**src/rtl/cache_pkg.sv**
```systemverilog
// cache_pkg: state encoding and address-split helpers shared by the data cache
package cache_pkg;
    localparam int WORD_W          = 32;
    localparam int DEF_LINE_COUNT  = 16;
    localparam int DEF_BLOCK_WORDS = 4;
    typedef enum logic [1:0] {IDLE, COMPARE, WRITEBACK, ALLOCATE} state_t;
    function automatic int offset_w(int block_words);
        return $clog2(block_words) + 2;
    endfunction
    function automatic int index_w(int line_count);
        return $clog2(line_count);
    endfunction
    function automatic int tag_w(int line_count, int block_words);
        return 32 - index_w(line_count) - offset_w(block_words);
    endfunction
    function automatic int block_w(int block_words);
        return block_words * WORD_W;
    endfunction
endpackage

```
**src/rtl/cache_line_array.sv**
```systemverilog
// cache_line_array: per-line valid/dirty/tag/data storage with combinational read
module cache_line_array import cache_pkg::*; #(
    parameter int LINE_COUNT  = DEF_LINE_COUNT,
    parameter int BLOCK_WORDS = DEF_BLOCK_WORDS,
    localparam int IW  = index_w(LINE_COUNT),
    localparam int TW  = tag_w(LINE_COUNT, BLOCK_WORDS),
    localparam int BW  = block_w(BLOCK_WORDS),
    localparam int WSW = $clog2(BLOCK_WORDS)
) (
    input  logic           clk,
    input  logic           reset,
    input  logic [IW-1:0]  index,
    output logic           rd_valid,
    output logic           rd_dirty,
    output logic [TW-1:0]  rd_tag,
    output logic [BW-1:0]  rd_block,
    input  logic           block_we,
    input  logic [TW-1:0]  block_tag,
    input  logic [BW-1:0]  block_data,
    input  logic           word_we,
    input  logic [WSW-1:0] word_sel,
    input  logic [31:0]    word_data
);
    logic [LINE_COUNT-1:0] valid, dirty;
    logic [TW-1:0] tags [LINE_COUNT];
    logic [BW-1:0] data [LINE_COUNT];
    assign rd_valid = valid[index];
    assign rd_dirty = dirty[index];
    assign rd_tag   = tags[index];
    assign rd_block = data[index];
    // flags are the only reset state: a refill makes a line clean, a word store dirties it
    always_ff @(posedge clk) begin
        if (reset) begin
            valid <= '0;
            dirty <= '0;
        end else if (block_we) begin
            valid[index] <= 1'b1;
            dirty[index] <= 1'b0;
        end else if (word_we) begin
            dirty[index] <= 1'b1;
        end
    end
    // contents: whole-block refill with new tag, or single-word store
    always_ff @(posedge clk) begin
        if (block_we) begin
            tags[index] <= block_tag;
            data[index] <= block_data;
        end else if (word_we) begin
            data[index][word_sel*WORD_W +: WORD_W] <= word_data;
        end
    end
endmodule

```
**src/rtl/data_cache.sv**
```systemverilog
// data_cache: direct-mapped write-back write-allocate cache with hit/miss counters
module data_cache import cache_pkg::*; #(
    parameter int LINE_COUNT  = DEF_LINE_COUNT,
    parameter int BLOCK_WORDS = DEF_BLOCK_WORDS,
    localparam int OW = offset_w(BLOCK_WORDS),
    localparam int IW = index_w(LINE_COUNT),
    localparam int TW = tag_w(LINE_COUNT, BLOCK_WORDS),
    localparam int BW = block_w(BLOCK_WORDS)
) (
    input  logic          clk,
    input  logic          reset,
    input  logic          is_input_valid,
    input  logic [31:0]   addr,
    input  logic          mem_rw,
    input  logic [31:0]   din,
    output logic          is_ready,
    output logic          is_output_valid,
    output logic [31:0]   dout,
    output logic          is_hit,
    output logic          mem_req,
    output logic          mem_we,
    output logic [31:0]   mem_addr,
    output logic [BW-1:0] mem_wdata,
    input  logic [BW-1:0] mem_rdata,
    input  logic          mem_ack,
    output logic [31:0]   hit_count,
    output logic [31:0]   miss_count
);
    state_t state, state_next;
    logic [31:2] req_addr;
    logic [31:0] req_din;
    logic req_rw, missed;
    logic line_valid, line_dirty, hit, miss;
    logic [TW-1:0] line_tag;
    logic [BW-1:0] line_block;
    logic unused_byte_offset;
    wire [IW-1:0]   index    = req_addr[OW +: IW];
    wire [TW-1:0]   tag      = req_addr[31 -: TW];
    wire [OW-3:0]   word_sel = req_addr[OW-1:2];
    assign unused_byte_offset = ^addr[1:0];
    cache_line_array #(.LINE_COUNT(LINE_COUNT), .BLOCK_WORDS(BLOCK_WORDS)) lines (
        .clk(clk), .reset(reset), .index(index),
        .rd_valid(line_valid), .rd_dirty(line_dirty), .rd_tag(line_tag), .rd_block(line_block),
        .block_we(state == ALLOCATE && mem_ack), .block_tag(tag), .block_data(mem_rdata),
        .word_we(hit && req_rw), .word_sel(word_sel), .word_data(req_din)
    );
    assign hit             = state == COMPARE && line_valid && line_tag == tag;
    assign miss            = state == COMPARE && !hit;
    assign is_ready        = state == IDLE;
    assign is_output_valid = hit;
    assign is_hit          = hit && !missed;
    assign dout            = (hit && !req_rw) ? line_block[word_sel*WORD_W +: WORD_W] : '0;
    assign mem_req         = state == WRITEBACK || state == ALLOCATE;
    assign mem_we          = state == WRITEBACK;
    assign mem_addr        = state == WRITEBACK ? {line_tag, index, {OW{1'b0}}} :
                             state == ALLOCATE  ? {tag, index, {OW{1'b0}}} : '0;
    assign mem_wdata       = state == WRITEBACK ? line_block : '0;
    // state register, request latch, and a marker that this request already missed once
    always_ff @(posedge clk) begin
        if (reset) begin
            state  <= IDLE;
            missed <= 1'b0;
        end else begin
            state <= state_next;
            if (state == IDLE && is_input_valid) begin
                req_addr <= addr[31:2];
                req_rw   <= mem_rw;
                req_din  <= din;
                missed   <= 1'b0;
            end else if (miss) begin
                missed <= 1'b1;
            end
        end
    end
    // next state: dirty victims are written back before the refill read
    always_comb begin
        state_next = state;
        case (state)
            IDLE:      state_next = is_input_valid ? COMPARE : IDLE;
            COMPARE:   state_next = hit ? IDLE : (line_valid && line_dirty) ? WRITEBACK : ALLOCATE;
            WRITEBACK: state_next = mem_ack ? ALLOCATE : WRITEBACK;
            ALLOCATE:  state_next = mem_ack ? COMPARE : ALLOCATE;
            default:   state_next = IDLE;
        endcase
    end
    // saturating counters; the post-refill lookup of a missed request is not a hit
    always_ff @(posedge clk) begin
        if (reset) begin
            hit_count  <= '0;
            miss_count <= '0;
        end else begin
            if (is_hit && hit_count != '1) hit_count <= hit_count + 32'd1;
            if (miss && miss_count != '1) miss_count <= miss_count + 32'd1;
        end
    end
endmodule

```
**config.mk**
```make
export PLATFORM = ihp-sg13g2
export DESIGN_NAME = data_cache
export DESIGN_NICKNAME = d
export VERILOG_FILES = /design/src/rtl/cache_pkg.sv /design/src/rtl/cache_line_array.sv /design/src/rtl/data_cache.sv
export SDC_FILE = /design/constraint.sdc
export NUM_CORES = 2
export LEC_CHECK = 0
export BUFFER_PORTS_ARGS = -buffer_cell sg13g2_buf_2
export CAP_MARGIN = 20
export CORE_ASPECT_RATIO = 0.5
export CORE_UTILIZATION = 60
export DETAILED_ROUTE_END_ITERATION = 12
export PLACE_DENSITY = 0.9
export SYNTH_ARGS = -nofsm -noshare
export SYNTH_HDL_FRONTEND = slang
export SYNTH_SLANG_ARGS = --single-unit
export TNS_END_PERCENT = 10
```
**constraint.sdc**
```tcl
create_clock -name clk -period 4.7 [get_ports clk]
set_input_delay 0.47 -clock clk [delete_from_list [all_inputs] [get_ports clk]]
set_output_delay 0.47 -clock clk [all_outputs]
set_load 0.01 [all_outputs]
```
**ihp-sg13g2_excerpts/config.mk**
```make
# Excerpt of ihp-sg13g2/config.mk
# A value set with ?= is a default, which the design's own settings replace.
export DONT_USE_CELLS += \
sg13g2_lgcp_1 \
sg13g2_sighold \
sg13g2_slgcp_1 \
sg13g2_dfrbp_2
export IO_PLACER_V ?= Metal2
export IO_PLACER_H ?= Metal3
export MIN_ROUTING_LAYER    ?= Metal2
export MAX_ROUTING_LAYER    ?= Metal5
```
**ihp-sg13g2_excerpts/tech.lef**
```lef
# Excerpt of ihp-sg13g2/lef/sg13g2_tech.lef
LAYER Metal2
  TYPE ROUTING ;
  DIRECTION VERTICAL ;
  PITCH 0.48 ;
  WIDTH 0.20 ;
END Metal2
LAYER Metal3
  TYPE ROUTING ;
  DIRECTION HORIZONTAL ;
  PITCH 0.42 ;
  WIDTH 0.20 ;
END Metal3
LAYER Metal4
  TYPE ROUTING ;
  DIRECTION VERTICAL ;
  PITCH 0.48 ;
  WIDTH 0.20 ;
END Metal4
LAYER Metal5
  TYPE ROUTING ;
  DIRECTION HORIZONTAL ;
  PITCH 0.42 ;
  WIDTH 0.20 ;
END Metal5
# Excerpt of ihp-sg13g2/lef/sg13g2_stdcell.lef
SITE CoreSite
  CLASS CORE ;
  SIZE 0.48 BY 3.78 ;
END CoreSite
```
**ihp-sg13g2_excerpts/setRC.tcl**
```tcl
# Excerpt of ihp-sg13g2/setRC.tcl
# Resistance in kohm and capacitance in pF, per um of wire. Final timing uses extracted values instead.
set_layer_rc -layer Metal2 -resistance 2.53519E-03 -capacitance 1.69121E-04
set_layer_rc -layer Metal3 -resistance 1.54329E-03 -capacitance 1.82832E-04
set_layer_rc -layer Metal4 -resistance 6.31424E-04 -capacitance 1.66454E-04
set_layer_rc -layer Metal5 -resistance 6.84051E-04 -capacitance 8.57431E-05
set_wire_rc -signal -resistance 2.07259E-03 -capacitance 1.73072E-04
set_wire_rc -clock -resistance 2.48603E-03 -capacitance 1.44812E-04
```
**ihp-sg13g2_excerpts/cells.lib**
```liberty
/* An excerpt, not the whole library; the values are those that the flow read. It holds, for a
   selection of cell families, the type with the most total area after synthesis. Some cells of the
   worst setup path after synthesis are included. Delay tables are given for some arcs of that path,
   cut to the rows and columns near its slews and loads. Where several tables fit an arc's edges,
   the slowest sets its delay; tables that set no delay on this path are left out. Everything else
   is left out. */
/* ihp-sg13g2/lib/sg13g2_stdcell_typ_1p20V_25C.lib */
library (sg13g2_stdcell_typ_1p20V_25C) {
  delay_model : table_lookup;
  capacitive_load_unit (1,pf);
  leakage_power_unit : "1pW";
  time_unit : "1ns";
  voltage_unit : "1V";
  nom_temperature : 25;
  nom_voltage : 1.2;
  operating_conditions (sg13g2_stdcell_typ_1p20V_25C) {
    process : 1;
    temperature : 25;
    voltage : 1.2;
  }
  lu_table_template (TIMING_DELAY_7x7ds1) {
    variable_1 : input_net_transition;
    variable_2 : total_output_net_capacitance;
  }
  cell (sg13g2_a22oi_1) {
    area : 10.8486;
    cell_leakage_power : 138.865;
    pin (Y) {
      direction : "output";
      function : "!((A1*A2)+(B1*B2))";
    }
    pin (A1) {
      direction : "input";
      capacitance : 0.00310361;
    }
    pin (A2) {
      direction : "input";
      capacitance : 0.00309569;
    }
    pin (B1) {
      direction : "input";
      capacitance : 0.00303787;
    }
    pin (B2) {
      direction : "input";
      capacitance : 0.00301539;
    }
  }
  cell (sg13g2_buf_1) {
    area : 7.2576;
    pin (X) {
      direction : "output";
      function : "A";
      timing () {
        related_pin : "A";
        timing_sense : positive_unate;
        timing_type : combinational;
        cell_rise (TIMING_DELAY_7x7ds1) {
          index_1 ("0.0186, 0.0966, 0.174");
          index_2 ("0.0648, 0.108");
          values ( \
            "0.230819, 0.350969", \
            "0.26469, 0.385024", \
            "0.286279, 0.406452" \
          );
        }
      }
    }
    pin (A) {
      direction : "input";
      capacitance : 0.00226339;
    }
  }
  cell (sg13g2_buf_16) {
    area : 45.36;
    pin (X) {
      direction : "output";
      function : "A";
      timing () {
        related_pin : "A";
        timing_sense : positive_unate;
        timing_type : combinational;
        cell_rise (TIMING_DELAY_7x7ds1) {
          index_1 ("0.0186, 0.0966");
          index_2 ("0.001, 0.3744");
          values ( \
            "0.0559696, 0.129942", \
            "0.09361, 0.168776" \
          );
        }
      }
    }
    pin (A) {
      direction : "input";
      capacitance : 0.0170499;
    }
  }
  cell (sg13g2_buf_8) {
    area : 23.5872;
    pin (X) {
      direction : "output";
      function : "A";
      timing () {
        related_pin : "A";
        timing_sense : positive_unate;
        timing_type : combinational;
        cell_rise (TIMING_DELAY_7x7ds1) {
          index_1 ("0.0186, 0.0966");
          index_2 ("0.001, 0.1872, 0.312");
          values ( \
            "0.0558704, 0.128711, 0.172578", \
            "0.0936785, 0.167695, 0.211413" \
          );
        }
      }
    }
    pin (A) {
      direction : "input";
      capacitance : 0.00856578;
    }
  }
  cell (sg13g2_dfrbpq_1) {
    area : 48.9888;
    cell_leakage_power : 510.516;
    pin (Q) {
      direction : "output";
      function : "IQ";
      timing () {
        related_pin : "CLK";
        timing_sense : non_unate;
        timing_type : rising_edge;
        cell_rise (TIMING_DELAY_7x7ds1) {
          index_1 ("0.0186, 0.0966, 0.174");
          index_2 ("0.001, 0.0234");
          values ( \
            "0.156312, 0.221556", \
            "0.193883, 0.259702", \
            "0.219552, 0.28525" \
          );
        }
      }
    }
    pin (CLK) {
      direction : "input";
      capacitance : 0.00276968;
    }
    pin (D) {
      direction : "input";
      capacitance : 0.00141962;
    }
    pin (RESET_B) {
      direction : "input";
      capacitance : 0.00508666;
    }
    ff (IQ,IQN) {
      clear : "RESET_B'";
      clocked_on : "CLK";
      next_state : "D";
    }
  }
  cell (sg13g2_mux4_1) {
    area : 38.1024;
    cell_leakage_power : 464.975;
    pin (X) {
      direction : "output";
      function : "(A0*(!S0*!S1))+(A1*(S0*!S1))+(A2*(!S0*S1))+(A3*(S0*S1))";
      timing () {
        related_pin : "S0";
        timing_sense : negative_unate;
        timing_type : combinational;
        when : "(A2 * !A3 * S1)";
        cell_fall (TIMING_DELAY_7x7ds1) {
          index_1 ("0.3294, 0.6408");
          index_2 ("0.001, 0.0234, 0.039");
          values ( \
            "0.296848, 0.377372, 0.417106", \
            "0.352369, 0.433161, 0.472763" \
          );
        }
      }
    }
    pin (A0) {
      direction : "input";
      capacitance : 0.0027824;
    }
    pin (A1) {
      direction : "input";
      capacitance : 0.00275974;
    }
    pin (A2) {
      direction : "input";
      capacitance : 0.00278105;
    }
    pin (A3) {
      direction : "input";
      capacitance : 0.00284281;
    }
    pin (S0) {
      direction : "input";
      capacitance : 0.00824878;
    }
    pin (S1) {
      direction : "input";
      capacitance : 0.00501805;
    }
  }
  cell (sg13g2_nand3_1) {
    area : 9.072;
    cell_leakage_power : 87.1848;
    pin (Y) {
      direction : "output";
      function : "!(A*B*C)";
    }
    pin (A) {
      direction : "input";
      capacitance : 0.00287977;
    }
    pin (B) {
      direction : "input";
      capacitance : 0.00300949;
    }
    pin (C) {
      direction : "input";
      capacitance : 0.00297917;
    }
  }
  cell (sg13g2_nor2b_1) {
    area : 9.072;
    pin (Y) {
      direction : "output";
      function : "!(A+!B_N)";
      timing () {
        related_pin : "B_N";
        timing_sense : positive_unate;
        timing_type : combinational;
        cell_fall (TIMING_DELAY_7x7ds1) {
          index_1 ("0.0186, 0.0966");
          index_2 ("0.001, 0.0234");
          values ( \
            "0.0589287, 0.112919", \
            "0.0923238, 0.147495" \
          );
        }
      }
    }
    pin (A) {
      direction : "input";
      capacitance : 0.00292348;
    }
    pin (B_N) {
      direction : "input";
      capacitance : 0.00226593;
    }
  }
}
```
# Use of the excerpt's cells after synthesis

Instances and area:

| library cell     | number | area of all instances (um2) |
|---|---|---|
| dfrbpq_1         | 2598   | 127272.9 |
| nand3_1          | 5679   | 51519.9 |
| mux4_1           | 749    | 28538.7 |
| a22oi_1          | 2060   | 22348.1 |
| buf_1            | 1839   | 13346.7 |
| buf_8            | 274    | 6462.9 |
| nor2b_1          | 63     | 571.5 |
| buf_16           | 4      | 181.4 |
| other types (32) | 2233   | 28451.6 |
| total            | 15499  | 278693.8 |

# Cell delays on the worst setup path before layout

No wires, ideal clock.

Path kind: reg2out
Clock arrival at the launching flip-flop: 0.0000 ns

Arc by arc:

| library cell | timing arc | edge in and out | input transition (ns) | output load (pF) | cell delay (ns) |
|---|---|---|---|---|---|
| dfrbpq_1     | CLK to Q   | rise to rise    | 0.0000                | 0.0173           | 0.1948 |
| buf_16       | A to X     | rise to rise    | 0.0798                | 0.0621           | 0.0978 |
| buf_8        | A to X     | rise to rise    | 0.0319                | 0.0668           | 0.0881 |
| buf_8        | A to X     | rise to rise    | 0.0467                | 0.0734           | 0.0980 |
| buf_8        | A to X     | rise to rise    | 0.0504                | 0.0458           | 0.0889 |
| buf_2        | A to X     | rise to rise    | 0.0373                | 0.0587           | 0.1521 |
| buf_2        | A to X     | rise to rise    | 0.1282                | 0.0523           | 0.1829 |
| buf_1        | A to X     | rise to rise    | 0.1159                | 0.0983           | 0.3634 |
| mux4_1       | S0 to X    | rise to fall    | 0.4060                | 0.0027           | 0.3167 |
| mux4_1       | A1 to X    | fall to fall    | 0.0457                | 0.0052           | 0.1873 |
| mux4_1       | A1 to X    | fall to fall    | 0.0531                | 0.0022           | 0.1797 |
| nor2b_1      | B_N to Y   | fall to fall    | 0.0443                | 0.0100           | 0.0918 |

Arrival time: 2.0415 ns
Data required time: 4.2300 ns
Path slack: 2.1885 ns

==> reports/qor.csv <==
stage,metric,value,unit
outcome,outcome,"complete, but fails checks",
outcome,violations,fanout limit,
timing,worst_slack,0.04770,ns
floorplanning,dieArea,516500,um^2
place,placedCellCount,19330,
power_and_ir_drop,power_density,202.9,nW/um^2
yosys,synth_top_area_share,45.67,%
final_layout,seq_area,127300,um^2
detailed_routing,drt_iter0_markers,25250,
timing,skew,0.03111,ns
setup_path,crit_path_max_incr_delay,0.48,ns
detailed_routing,wl_metal3,383000,um
final_layout,num-fill-cells,17860,
place,post-place-ws,0.4333,ns
floorplanning,initial_core_util,60.28,%
detailed_routing,wl_metal4,213600,um
cts,cts_tree,built,
cts,cts-buffers-inserted,398,
yosys,synth_top_area_cell,dfrbpq_1,
yosys,netlist_area,278800,um^2
final_layout,multi_input_area,127400,um^2
min_path,min_from,addr[23],
timing,relSlewSlack,35.38,%
cts,clk_path_buf_depth,4,
timing,tightestPinTransition,1.620,ns
yosys,synth-warning-count,1,
grt,grt_remaining_overflow,0,
floorplanning,pin_count,458,
detailed_routing,via_per_inst,8.583,
detailed_routing,routed_wl,979000,um
setup_path,crit_buf_inv,8,
timing,timing.hold.ws,0.2045,ns
floorplanning,die-width,999.0,um
cts,root_buffer,buf_16,
floorplanning,core_region_area,462500,um^2
min_path,hold_path_class,input pin to register,
power_and_ir_drop,p_leak,11630,nW
final_layout,fin_area,321600,um^2
place,numPortBuffers,451,
yosys,synth_cell_types,40,
cts,clk_latency,0.47,ns
grt,grt.total_usage,22.75,%
detailed_routing,routedWlPerCell,49.41,um
yosys,ys_ff_latch,2598,
final_layout,drive_above_1_share,5.476,%
yosys,synth_area_per_cell,17.99,um^2
grt,grt_first_pass_wirelength,1355000,um
setup_path,path_max_fanout,8,
setup_path,end_kind,output pin,
cts,cts_hold_buffers,0,
timing,finalCriticalPeriod,4.652,ns
yosys,postSynthCellCount,15500,
yosys,synth_seq_area_share,45.67,%
grt,grt_start_max_net_pins,9,
final_layout,syn_to_final_growth,15.37,%
floorplanning,well_tap_count,0,
setup_path,start_kind,register,
yosys,yosys-top-cells-area,"dfrbpq_1 (46%), nand3_1 (18%), mux4_1 (10%)",
setup_path,critPathSlowestCell,mux4_1,
floorplanning,die_y,517.0,um
timing,period_share,98.99,%
setup_path,cp.required,4.23,ns
detailed_routing,wl_metal2,349900,um
setup_path,crit_chain,"buf_2, buf_2, buf_2, buf_1, buf_1, buf_1, buf_1, mux4_1, mux4_1, mux4_1, nor2b_1, buf_2",
setup_path,worst-setup-path-type,register to output pin,
cts,cts_sinks,2598,
detailed_routing,vias,170100,
power_and_ir_drop,ir_drop,0.008701,V
timing,hold_viol_final,0,
setup_path,cp_top_family,buffers and inverters,
setup_path,crit_arrival,4.18,ns
detailed_routing,drcViolationCount,0,
timing,maxSlewViolCount,0,
final_layout,layout.nets,19920,
place,post_dp_cell_area,301600,um^2
place,dp.final_hpwl,679600,um
place,gp_congestion,0.6013,
final_layout,stdcell_count,19820,
floorplanning,rows,127,
detailed_routing,final_antenna_net_count,0,
grt,antenna_found_initial,32,
timing,setup_violations,0,
yosys,synth_common_cells,"nand3_1 (5679), dfrbpq_1 (2598), a22oi_1 (2060)",
detailed_routing,drtPass1Iterations,5,
timing,drv_fanout,2,
grt,grt_pass1_vias,154200,
yosys,synth.most_common_cell,nand3_1,
yosys,synthFlopType,dfrbpq_1,
cts,clkSlewWorstSetupHoldPaths,0.03,ns
cts,cts_max_level,6,
timing,max_freq,0.2149,GHz
job,drv_cap,0,
-- layout by cell type (no fill, tap or decap), drive strengths merged --
cell	synthesis	final
and3	8	8
nand4	23	23
or3	31	31
nand3	5679	5679
inv	36	37
antennanp	0	56
mux2	563	563
a21oi	97	97
a22oi	2060	2060
nor2b	65	65
xor2	16	16
or4	10	10
tielo	1	4
and2	180	180
a221oi	7	7
nor4	13	13
nand3b	520	520
nor3	52	52
nand2	105	105
nor2	148	148
nand2b	24	24
buf	2416	4075
xnor2	8	8
a21o	3	3
tiehi	1	2598
and4	10	10
or2	6	6
mux4	749	749
o21ai	70	70
dfrbpq	2598	2598
-- routing by layer --
metal	part of all wire [%]	track usage, %	vias up
Metal3	39	32.88	22780
Metal4	22	10.73	2939
Metal2	36	47.62	76870
Metal1	-	-	67490
Metal5	3.3	1.862	-
-- worst paths after layout --
kind	slack [ns]	to	depth (start not counted)
max	0.05	dout[14]	12
min	0.20	req_addr[23]$_DFFE_PP_	2
max reg2reg	0.27	lines.data[12][123]$_DFFE_PP_	16
min reg2reg	0.29	lines.dirty[2]$_SDFFE_PP0P_	2
-- through the flow --
step / util [%] / power [mW] / TNS (ns)
floorplan: - / 38.96 / 0
global placement: 65.22 / 43.02 / 0
detailed placement: 65.22 / 43.37 / 0
CTS: 69.47 / 63.89 / -0.002347
global route: 69.52 / 65.74 / -0.3778
finish: 69.54 / 65.24 / 0
-- power breakdown --
part | switching [mW] | total [mW] | internal [mW]
registers | 0.696 | 29.1 | 28.4
logic | 8.63 | 15.3 | 6.68
clock network | 7.44 | 20.8 | 13.4
-- state kept, by name (all words and copies together), names as in the netlist, named ones only --
| signal | count |
|---|---|
| hit_count | 32 |
| req_addr | 30 |
| lines.valid | 16 |
| lines.data | 2048 |
| missed | 1 |
| req_din | 32 |
| lines.tags | 384 |
| state | 2 |
| miss_count | 32 |
| lines.dirty | 16 |
| req_rw | 1 |
-- timing repair --
action / CTS / global route
hold endpoints to repair: 0 / 0
endpoints found under the setup margin: 31 / 28
setup buffers: 0 / 0
gates cloned: 0 / 0
resized for setup: 10 / 11
-- cells by family after synthesis --
group	Yosys count	synth area share, %
AOI/OAI and AO/OA	2237	8.613
muxes	1312	13.91
buffers and inverters	2452	8.661
DFF	2598	45.67
other	2	0.005208
and+or+nand+nor	6874	23.02
xor gates and xnor gates	24	0.1250
-- final cells by class --
type                            instances  share of cell area, %
Timing Repair Buffer                 3642                  8.687
Tie cell                             2602                  5.872
Clock inverter                          1               0.002257
Inverter                               36                0.06319
Sequential cell                      2598                  39.57
Antenna cell                           56                0.09478
Clock buffer                          433                  6.107
Multi-Input combinational cell      10450                  39.60
No activity file was read; power rests on OpenSTA's default activity.
